## src/rtl/ac1_seq_ctrl_pkg.sv

```systemverilog
// rtl/ac1_seq_ctrl_pkg.sv - shared types and default sizing for the ac1 sequencer
package ac1_seq_ctrl_pkg;

   localparam int AC1_M      = 16;
   localparam int AC1_PA     = 8;
   localparam int AC1_NV_W   = 8;
   localparam bit AC1_SIGNED = 1'b1;
   localparam int PW         = $clog2(AC1_PA);

   typedef enum logic [1:0] {
      IDLE  = 2'd0,
      RUN   = 2'd1,
      DRAIN = 2'd2
   } state_t;

endpackage

```

## src/rtl/ac1_seq_ctrl_if.sv

```systemverilog
// rtl/ac1_seq_ctrl_if.sv - job, plane handshake, ac1 enable and result signals of the sequencer
interface ac1_seq_ctrl_if #(
   parameter int NV_W = 8,
   parameter int PW   = 3
);
   logic            start;
   logic [NV_W-1:0] n_vec;
   logic            abort;
   logic            in_valid;
   logic            in_ready;
   logic            w_en;
   logic            s_en;
   logic            cl_en;
   logic            sgn_plane;
   logic [PW-1:0]   plane_idx;
   logic            out_valid;
   logic            out_ready;
   logic            busy;
   logic            done;

   modport master (
      output start, n_vec, abort, in_valid, out_ready,
      input  in_ready, w_en, s_en, cl_en, sgn_plane, plane_idx, out_valid, busy, done
   );

   modport slave (
      input  start, n_vec, abort, in_valid, out_ready,
      output in_ready, w_en, s_en, cl_en, sgn_plane, plane_idx, out_valid, busy, done
   );
endinterface

```

## src/rtl/ac1_plane_cnt.sv

```systemverilog
// rtl/ac1_plane_cnt.sv - modulo-PA bit-plane counter with clear and wrap flag
import ac1_seq_ctrl_pkg::*;

module ac1_plane_cnt #(
   parameter int PA   = AC1_PA,
   parameter int PW_L = PW
) (
   input  logic            clk,
   input  logic            rst_n,
   input  logic            inc_i,
   input  logic            clr_i,
   output logic [PW_L-1:0] idx_o,
   output logic            wrap_o
);
   logic [PW_L-1:0] idx_q;
   logic [PW_L-1:0] idx_d;

   assign wrap_o = inc_i && (idx_q == PW_L'(PA - 1));
   assign idx_o  = idx_q;

   always_comb begin
      idx_d = idx_q;
      if (clr_i) begin
         idx_d = '0;
      end else if (inc_i) begin
         idx_d = wrap_o ? '0 : idx_q + 1'b1;
      end
   end

   always_ff @(posedge clk or negedge rst_n) begin
      if (!rst_n) begin
         idx_q <= '0;
      end else begin
         idx_q <= idx_d;
      end
   end
endmodule

```

## src/rtl/ac1_seq_ctrl.sv

```systemverilog
// rtl/ac1_seq_ctrl.sv - sequences ac1 enables over Pa planes per result for a job of n_vec results
import ac1_seq_ctrl_pkg::*;

module ac1_seq_ctrl #(
   parameter int M      = AC1_M,
   parameter int Pa     = AC1_PA,
   parameter int NV_W   = AC1_NV_W,
   parameter bit SIGNED = AC1_SIGNED
) (
   input logic           clk,
   input logic           rst_n,
   ac1_seq_ctrl_if.slave ctrl_if
);
   localparam int PW_L = $clog2(Pa);

   if (Pa < 2 || M < 1) begin : g_bad_param
      $error("ac1_seq_ctrl: Pa must be >= 2 and M >= 1");
   end

   state_t          state_q, state_d;
   logic [NV_W-1:0] n_vec_q, n_vec_d;
   logic [NV_W-1:0] vec_cnt_q, vec_cnt_d;
   logic            out_valid_q, out_valid_d;
   logic            done_q, done_d;

   logic [PW_L-1:0] plane_idx;
   logic            wrap;
   logic            in_ready;
   logic            acc;
   logic            take;
   logic            last_vec;

   // A pending result blocks new planes: the plane-0 load would overwrite it.
   assign in_ready = (state_q == RUN) && !ctrl_if.abort && !(out_valid_q && !ctrl_if.out_ready);
   assign acc      = ctrl_if.in_valid && in_ready;
   assign take     = out_valid_q && ctrl_if.out_ready;
   assign last_vec = (vec_cnt_q == n_vec_q - 1'b1);

   ac1_plane_cnt #(.PA(Pa), .PW_L(PW_L)) u_plane_cnt (
      .clk    (clk),
      .rst_n  (rst_n),
      .inc_i  (acc),
      .clr_i  (ctrl_if.abort || (state_q != RUN)),
      .idx_o  (plane_idx),
      .wrap_o (wrap)
   );

   always_comb begin
      state_d     = state_q;
      n_vec_d     = n_vec_q;
      vec_cnt_d   = vec_cnt_q;
      done_d      = 1'b0;
      out_valid_d = out_valid_q;

      // A new result landing on the handshake edge keeps out_valid up.
      if (wrap) begin
         out_valid_d = 1'b1;
      end else if (take) begin
         out_valid_d = 1'b0;
      end

      case (state_q)
         IDLE: begin
            if (ctrl_if.start) begin
               if (ctrl_if.n_vec != '0) begin
                  n_vec_d   = ctrl_if.n_vec;
                  vec_cnt_d = '0;
                  state_d   = RUN;
               end else begin
                  done_d = 1'b1;
               end
            end
         end
         RUN: begin
            if (wrap) begin
               vec_cnt_d = vec_cnt_q + 1'b1;
               if (last_vec) begin
                  state_d = DRAIN;
               end
            end
         end
         DRAIN: begin
            if (take) begin
               state_d = IDLE;
               done_d  = 1'b1;
            end
         end
         default: state_d = IDLE;
      endcase

      if (ctrl_if.abort) begin
         state_d     = IDLE;
         out_valid_d = 1'b0;
         vec_cnt_d   = '0;
         done_d      = 1'b0;
      end
   end

   always_ff @(posedge clk or negedge rst_n) begin
      if (!rst_n) begin
         state_q     <= IDLE;
         n_vec_q     <= '0;
         vec_cnt_q   <= '0;
         out_valid_q <= 1'b0;
         done_q      <= 1'b0;
      end else begin
         state_q     <= state_d;
         n_vec_q     <= n_vec_d;
         vec_cnt_q   <= vec_cnt_d;
         out_valid_q <= out_valid_d;
         done_q      <= done_d;
      end
   end

   assign ctrl_if.in_ready  = in_ready;
   assign ctrl_if.w_en      = acc;
   assign ctrl_if.s_en      = acc;
   assign ctrl_if.cl_en     = acc && (plane_idx == '0);
   assign ctrl_if.sgn_plane = SIGNED && (state_q == RUN) && (plane_idx == PW_L'(Pa - 1));
   assign ctrl_if.plane_idx = plane_idx;
   assign ctrl_if.out_valid = out_valid_q;
   assign ctrl_if.busy      = (state_q != IDLE);
   assign ctrl_if.done      = done_q;
endmodule

```

## src/flat_wrapper.sv

```systemverilog
// flat-port wrapper written by rule: the top's interface ports become plain ports
module ac1_seq_ctrl_flat 
#(
   parameter int M      = AC1_M,
   parameter int Pa     = AC1_PA,
   parameter int NV_W   = AC1_NV_W,
   parameter bit SIGNED = AC1_SIGNED
)
  (clk, rst_n, ctrl_if_start, ctrl_if_n_vec, ctrl_if_abort, ctrl_if_in_valid, ctrl_if_out_ready, ctrl_if_in_ready, ctrl_if_w_en, ctrl_if_s_en, ctrl_if_cl_en, ctrl_if_sgn_plane, ctrl_if_plane_idx, ctrl_if_out_valid, ctrl_if_busy, ctrl_if_done);
  ac1_seq_ctrl_if #(.NV_W(NV_W), .PW(3)) ctrl_if_i ();
  input logic clk;
  input logic rst_n;
  input wire logic [$bits(ctrl_if_i.start)-1:0] ctrl_if_start;
  input wire logic [$bits(ctrl_if_i.n_vec)-1:0] ctrl_if_n_vec;
  input wire logic [$bits(ctrl_if_i.abort)-1:0] ctrl_if_abort;
  input wire logic [$bits(ctrl_if_i.in_valid)-1:0] ctrl_if_in_valid;
  input wire logic [$bits(ctrl_if_i.out_ready)-1:0] ctrl_if_out_ready;
  output wire logic [$bits(ctrl_if_i.in_ready)-1:0] ctrl_if_in_ready;
  output wire logic [$bits(ctrl_if_i.w_en)-1:0] ctrl_if_w_en;
  output wire logic [$bits(ctrl_if_i.s_en)-1:0] ctrl_if_s_en;
  output wire logic [$bits(ctrl_if_i.cl_en)-1:0] ctrl_if_cl_en;
  output wire logic [$bits(ctrl_if_i.sgn_plane)-1:0] ctrl_if_sgn_plane;
  output wire logic [$bits(ctrl_if_i.plane_idx)-1:0] ctrl_if_plane_idx;
  output wire logic [$bits(ctrl_if_i.out_valid)-1:0] ctrl_if_out_valid;
  output wire logic [$bits(ctrl_if_i.busy)-1:0] ctrl_if_busy;
  output wire logic [$bits(ctrl_if_i.done)-1:0] ctrl_if_done;
  assign ctrl_if_i.start = ctrl_if_start;
  assign ctrl_if_i.n_vec = ctrl_if_n_vec;
  assign ctrl_if_i.abort = ctrl_if_abort;
  assign ctrl_if_i.in_valid = ctrl_if_in_valid;
  assign ctrl_if_i.out_ready = ctrl_if_out_ready;
  assign ctrl_if_in_ready = ctrl_if_i.in_ready;
  assign ctrl_if_w_en = ctrl_if_i.w_en;
  assign ctrl_if_s_en = ctrl_if_i.s_en;
  assign ctrl_if_cl_en = ctrl_if_i.cl_en;
  assign ctrl_if_sgn_plane = ctrl_if_i.sgn_plane;
  assign ctrl_if_plane_idx = ctrl_if_i.plane_idx;
  assign ctrl_if_out_valid = ctrl_if_i.out_valid;
  assign ctrl_if_busy = ctrl_if_i.busy;
  assign ctrl_if_done = ctrl_if_i.done;
  ac1_seq_ctrl #(.M(M), .Pa(Pa), .NV_W(NV_W), .SIGNED(SIGNED)) u_core (.clk(clk), .rst_n(rst_n), .ctrl_if(ctrl_if_i));
endmodule
```

## config.mk

```make
export PLATFORM = ihp-sg13g2
export DESIGN_NAME = ac1_seq_ctrl_flat
export DESIGN_NICKNAME = d
export VERILOG_FILES = /design/src/rtl/ac1_seq_ctrl_pkg.sv /design/src/rtl/ac1_seq_ctrl_if.sv /design/src/rtl/ac1_plane_cnt.sv /design/src/rtl/ac1_seq_ctrl.sv /design/src/flat_wrapper.sv
export SDC_FILE = /design/constraint.sdc
export NUM_CORES = 1
export LEC_CHECK = 0
export BUFFER_PORTS_ARGS = -buffer_cell sg13g2_buf_2
export CORE_UTILIZATION = 60
export DETAILED_ROUTE_END_ITERATION = 12
export PLACE_DENSITY = 0.84
export SLEW_MARGIN = 20
export SYNTH_ARGS = -nofsm -noshare
export SYNTH_HDL_FRONTEND = slang
export SYNTH_HIERARCHICAL = 1
export SYNTH_SLANG_ARGS = --single-unit
export TNS_END_PERCENT = 10
```

## constraint.sdc

```tcl
create_clock -name clk -period 2.3 [get_ports clk]
set_input_delay 0.69 -clock clk [delete_from_list [all_inputs] [get_ports clk]]
set_output_delay 0.69 -clock clk [all_outputs]
set_load 0.05 [all_outputs]
```

==> metrics.yaml, run 1 <==
critical_path:
  worstSetupPathType: "input port to output pin"
  endpoint_kind: "output pin"
  timing.rr.start: "u_core/state_q[0]"
  critPathLaunchType: "input port"
  r2r-end: "u_core/vec_cnt_q[6]"
  required_ps: 1610
  cp.arrival_ps: 1350
  cp-endpoint: "ctrl_if_cl_en"
  crit_fanout: 6
  crit_start: "ctrl_if_abort"
  reg2reg_depth: 9
  rrSetupSlack_ps: 530
yosys:
  syn_inst: 153
  synth_comb_area_leader: "simple AND/OR/NAND/NOR gates"
  synth-simple-area-share_pct: 26.85
  syn_avg_cell_area_um2: 16.16
  ys_warn_count: 5
  synth.most_common_cell: "dfrbpq_1"
  yosysTopAreaCell: "dfrbpq_1"
  synth_common_cells: "dfrbpq_1 (23), o21ai_1 (20), nor2_1 (14), nand2_1 (12)"
  synth_area_leaders: "dfrbpq_1 (46%), o21ai_1 (7.3%), mux2_1 (6.6%)"
  synth_xor_area_share_pct: 4.109
  seq_area_frac_synth_pct: 45.56
  yosysUniqueCellTypes: 35
  synth_top_cell_area_share_pct: 45.56
  synth_compound_area_share_pct: 13.64
  syn-num-nets: 167
  syn_area_um2: 2473
  ys_ff_latch: 23
  synthFlopType: "dfrbpq_1"
  muxShareOfSynthArea_pct: 6.603
pwr:
  power.density_nw_per_um2: 288.8
  p_leak_nw: 83.65
  peakVddDrop_mv: 1.793
timing:
  relSlewSlack_pct: 76.72
  setup_viol: 0
  drv_fanout: 0
  rsz0062_at_grt: "false"
  min_period_over_period_pct: 88.71
  tightest_slew_ps: 583.7
  finalHoldViolations: 0
  worst_clock_skew_ps: 5.478
  final_max_slew_viol_count: 0
  fmax_ghz: 0.4901
  fin_crit_ps: 2040
  finalSetupTns_ps: 0
layout:
  drive_gt1_share_pct: 21.62
  fillers: 176
  antenna-diode-count: 0
  nets: 200
  final_util_pct: 71.33
  area_growth_pct: 11.37
  final_cells: 185
clock_network:
  cts_hold_buf: 0
  htree_levels: 2
  post-cts-setup-buffers: 0
  path_clk_slew_ps: 70
  numClockSinks: 23
  post_cts_resized: 0
  tritoncts: "built"
  cts_made_buffers: 5
  clock_latency_ps: 200
  clockBufferDepth: 2
  root_buffer: "buf_2"
drt:
  avgRoutedWirePerCell_um: 23.11
  antenna_left: 0
  vias: 1164
  drtIter0Drc: 128
  first_pass_iters: 4
  drcViolationCount: 0
  vias_per_cell: 6.292
  routed_wl_um: 4275
placed_design:
  dp.cells: 179
  dp_hpwl_um: 3363
  gp_congestion: 0.4854
  port_buffers: 24
global_route:
  grt_max_degree: 9
  grt_pass1_wl_um: 7149
  grt_pass1_vias: 1214
  grt_overflow: 0
  track_usage_pct: 6.708
  antenna_found_initial: 0
floorplanning:
  dieWidth_um: 99.20
  start_util_pct: 64.05
  die_y_um: 99.20
  ioPinCount: 25
  rows: 16
  core_area_um2: 3861
  tap_cells: 0
  dieArea_um2: 9841
status:
  run_status: "finished clean"
job:
  drv_cap: 0
hold_path:
  hold_class: "flop to flop"
## sequential cells by signal, summed over array words and instances (netlist names)
register,flops
u_core/u_plane_cnt/idx_o,3
u_core/state_q,2
u_core/ctrl_if.done,1
u_core/vec_cnt_q,8
u_core/ctrl_if.out_valid,1
u_core/n_vec_q,8
## report_power, final
group / switching, mW / internal (mW) / total, mW
combinational: 0.0480 / 0.0407 / 0.0887
clock: 0.0818 / 0.0448 / 0.127
sequential: 0.0204 / 0.559 / 0.580
total: 0.150 / 0.645 / 0.795
## worst min path at each step
stage                        start                  end  slack [ps]  cells after the start
6_report       u_core/vec_cnt_q[7]  u_core/vec_cnt_q[7]         320                      1
4_1_cts        u_core/vec_cnt_q[7]  u_core/vec_cnt_q[7]         320                      1
3_3_place_gp   u_core/vec_cnt_q[7]  u_core/vec_cnt_q[7]         300                      1
2_1_floorplan  u_core/vec_cnt_q[7]  u_core/vec_cnt_q[7]         280                      1
3_5_place_dp   u_core/vec_cnt_q[7]  u_core/vec_cnt_q[7]         300                      1
5_1_grt        u_core/vec_cnt_q[7]  u_core/vec_cnt_q[7]         330                      1
## metal layers
| metal | wire length, um | vias to the layer above | global-route usage [%] |
|---|---|---|---|
| Metal1 | - | 617 | - |
| Metal2 | 2243 | 519 | 17.17 |
| Metal3 | 1924 | 28 | 10.46 |
| Metal4 | 107 | 0 | 0 |
| Metal5 | 0 | - | 0 |
## critical path, cell delays in order
cell      delay, ps
buf_2            80
nand2b_1        120
a21oi_2          80
and2_2          150
and2_1           90
buf_2           140
## area by class of cell
cell class | instances | area [um^2] | share of cell area (%)
Clock buffer | 5 | 45.36 | 1.647
Clock inverter | 1 | 5.443 | 0.1976
Inverter | 9 | 48.99 | 1.779
Multi-Input combinational cell | 118 | 1274 | 46.25
Sequential cell | 23 | 1127 | 40.91
Timing Repair Buffer | 29 | 254.0 | 9.223
## logic make-up after synthesis
group | count (synthesis)
simple gates | 68
compound gates | 34
flops | 23
buf+inv | 12
mux | 9
xor+xnor | 7
## placed cells by master, fill, tap and decap left out, drive strengths merged, types with 5 or more instances in the layout
cell and n:
o21ai 20, a21oi 8, nor2 15, nand2b 5, dfrbpq 23, nand2 13, nor2b 6, buf 34
mux2 9, nor3 6, inv 10
## through the flow
| step | cell area [um^2] | hold WS [ps] | worst slack, ps | total power, mW |
|---|---|---|---|---|
| finish | 2754 | 316.3 | 259.8 | 0.7954 |
| global route | 2754 | 332.1 | 192.9 | 0.8244 |
| CTS | 2754 | 320.5 | 254.3 | 0.7982 |
| detailed placement | 2703 | 300.9 | 176.5 | 0.6776 |
| global placement | 2703 | 300.5 | 295.2 | 0.6722 |
| floorplan | 2480 | 282.9 | 84.04 | 0.6454 |
No activity file was read; power rests on OpenSTA's default activity.
==> run 2: changes to the inputs <==
--- a/config.mk
+++ b/config.mk
@@ -5,10 +5,11 @@
 export SDC_FILE = /design/constraint.sdc
 export NUM_CORES = 1
 export LEC_CHECK = 0
-export BUFFER_PORTS_ARGS = -buffer_cell sg13g2_buf_2
 export CORE_UTILIZATION = 60
+export CTS_BUF_LIST = sg13g2_buf_2 sg13g2_buf_4 sg13g2_buf_8
 export DETAILED_ROUTE_END_ITERATION = 12
-export PLACE_DENSITY = 0.84
+export DONT_BUFFER_PORTS = 1
+export PLACE_DENSITY = 0.77
 export SLEW_MARGIN = 20
 export SYNTH_ARGS = -nofsm -noshare
 export SYNTH_HDL_FRONTEND = slang
==> run 2 against run 1 <==
Net effect: worst setup slack improved by 110 ps; routed wire length increased by 1.8%; cell count decreased by 13%; sequential power about the same; sequential share of layout area increased by 3.2 points; critical path depth decreased by 2; count of clock-buffer cells in the layout unchanged; critical endpoint is now ctrl_if_w_en; largest power group unchanged.
==> metrics.yaml, run 2 (synthesis results as in run 1) <==
timing:
  final_max_slew_viol_count: 0  # unchanged
  finalSetupTns_ps: 0  # unchanged
  rsz0062_at_grt: "false"
  fin_crit_ps: 1935  # -105.7 ps
  relSlewSlack_pct: 77.89  # +1.2 points
  finalHoldViolations: 0  # unchanged
  worst_clock_skew_ps: 4.724  # -0.7547 ps
  hold_ws_ps: 336.6  # +20.31 ps
  setup_viol: 0  # unchanged
  tightest_slew_ps: 554.4  # -29.29 ps
  fmax_ghz: 0.5169  # +5.5%
  min_period_over_period_pct: 84.11  # -4.6 points
  drv_fanout: 0  # unchanged
floorplanning:
  die_y_um: 99.20  # unchanged
  core_area_um2: 3861  # unchanged
  rows: 16  # unchanged
  dieArea_um2: 9841  # unchanged
  ioPinCount: 25  # unchanged
  tap_cells: 0  # unchanged
  start_util_pct: 64.05  # unchanged
  dieWidth_um: 99.20  # unchanged
clock_network:
  numClockSinks: 23  # unchanged
  cts_hold_buf: 0  # unchanged
  htree_levels: 2  # unchanged
  clock_latency_ps: 200  # about the same
  post_cts_resized: 0  # unchanged
  path_clk_slew_ps: 70  # about the same
  cts_made_buffers: 5  # unchanged
  tritoncts: "built"
  post-cts-setup-buffers: 0  # unchanged
  clockBufferDepth: 2  # unchanged
  root_buffer: "buf_2"
drt:
  vias_per_cell: 7.075  # +12%
  routed_wl_um: 4351  # +1.8%
  drcViolationCount: 0  # unchanged
  drtIter0Drc: 89  # -30%
  vias: 1139  # -2.1%
  avgRoutedWirePerCell_um: 27.02  # +17%
  antenna_left: 0  # unchanged
  first_pass_iters: 4  # unchanged
layout:
  final_cells: 161  # -13%
  area_growth_pct: 3.302
  nets: 176  # -12%
  design_area_um2: 2555  # -7.2%
  layout_commonest_cell: "dfrbpq_1"
  drive_gt1_share_pct: 11.18  # -10 points
  final_util_pct: 66.17  # -5.2 points
  antenna-diode-count: 0  # unchanged
  final_cell_mix: "dfrbpq_1 (23), o21ai_1 (20), nor2_1 (14)"
  fillers: 186  # +5.7%
critical_path:
  worst-path-buf-inv: 1  # -1
  required_ps: 1610  # about the same
  endpoint_kind: "output pin"
  path_cells: "nand2b_1 > a21oi_2 > and2_2 > buf_2"
  cp_slowest_cell: "buf_2"
  cp.arrival_ps: 1240  # -110 ps
  crit_fanout: 6  # unchanged
  cp_slowest_stage_delay_ps: 230  # +80 ps
  worstSetupPathType: "input port to output pin"
  critPathLaunchType: "input port"
  crit_family: "simple AND/OR/NAND/NOR gates"
placed_design:
  dp_hpwl_um: 3348  # -0.47%
  port_buffers: 0  # -100%
  gp_congestion: 0.5160  # +6.3%
  dp.cells: 155  # -13%
  post_dp_cell_area_um2: 2504  # -7.4%
status:
  run_status: "finished clean"
global_route:
  track_usage_pct: 6.533  # -0.18 points
  grt_max_degree: 24  # +15
  grt_pass1_wl_um: 6955  # -2.7%
  grt_overflow: 0  # unchanged
  antenna_found_initial: 0  # unchanged
  grt_pass1_vias: 1122  # -7.6%
hold_path:
  hold_class: "flop to flop"
pwr:
  p_leak_nw: 94.09  # +12%
  peakVddDrop_mv: 1.905  # +6.2%
  power.density_nw_per_um2: 305.4  # +5.7%
job:
  drv_cap: 0  # unchanged
[run 2: final timing paths]
path                            cells after the start             endpoint                 from  slack (ps)
worst max-delay path                                4         ctrl_if_w_en        ctrl_if_abort         370
worst min-delay path                                1  u_core/vec_cnt_q[7]  u_core/vec_cnt_q[7]         340
worst max register to register                      9  u_core/vec_cnt_q[6]    u_core/state_q[0]         550
worst min register to register                      1  u_core/vec_cnt_q[7]  u_core/vec_cnt_q[7]         340
max in group asynchronous                           0    u_core/state_q[0]                rst_n        1690
min in group asynchronous                           0    u_core/n_vec_q[5]                rst_n         590
[run 2: per-layer routing]
metal   track usage [%]  routed length [um]  part of all wire, %
Metal3            9.582                1870                   43
Metal5                0                   0                    0
Metal2            17.17                2335                   54
Metal4           0.3557                 145                  3.3
[run 2: area by class of cell]
class	count	area, um^2	share of cell area [%]
clock buffer	5	45.36	1.776
clock inverter	1	5.443	0.2131
inverter	9	48.99	1.918
multi-input combinational	118	1274	49.86
sequential	23	1127	44.10
timing repair buffer	5	54.43	2.131
[run 2: worst reg2reg max path: stages (launching register included)]
cell      delay [ps]
dfrbpq_1         250
nor2b_2          170
nand2b_1         100
a21oi_2           80
and2_2           150
nand3_1          120
nor2_1           210
a221oi_1         310
o21ai_1          170
o21ai_1           70
[run 2: power breakdown]
group | internal (mW) | switching, mW
sequential | 0.560 | 0.0196
combinational | 0.0340 | 0.0391
clock | 0.0449 | 0.0829
[run 2: per-stage QoR]
step / total power [mW] / setup slack (ps)
final: 0.7801 / 365.5
after global routing: 0.8042 / 313.2
after CTS: 0.7823 / 359.8
after global placement: 0.6571 / 393.1
after detailed placement: 0.6615 / 286.5
after floorplan: 0.6454 / 84.04
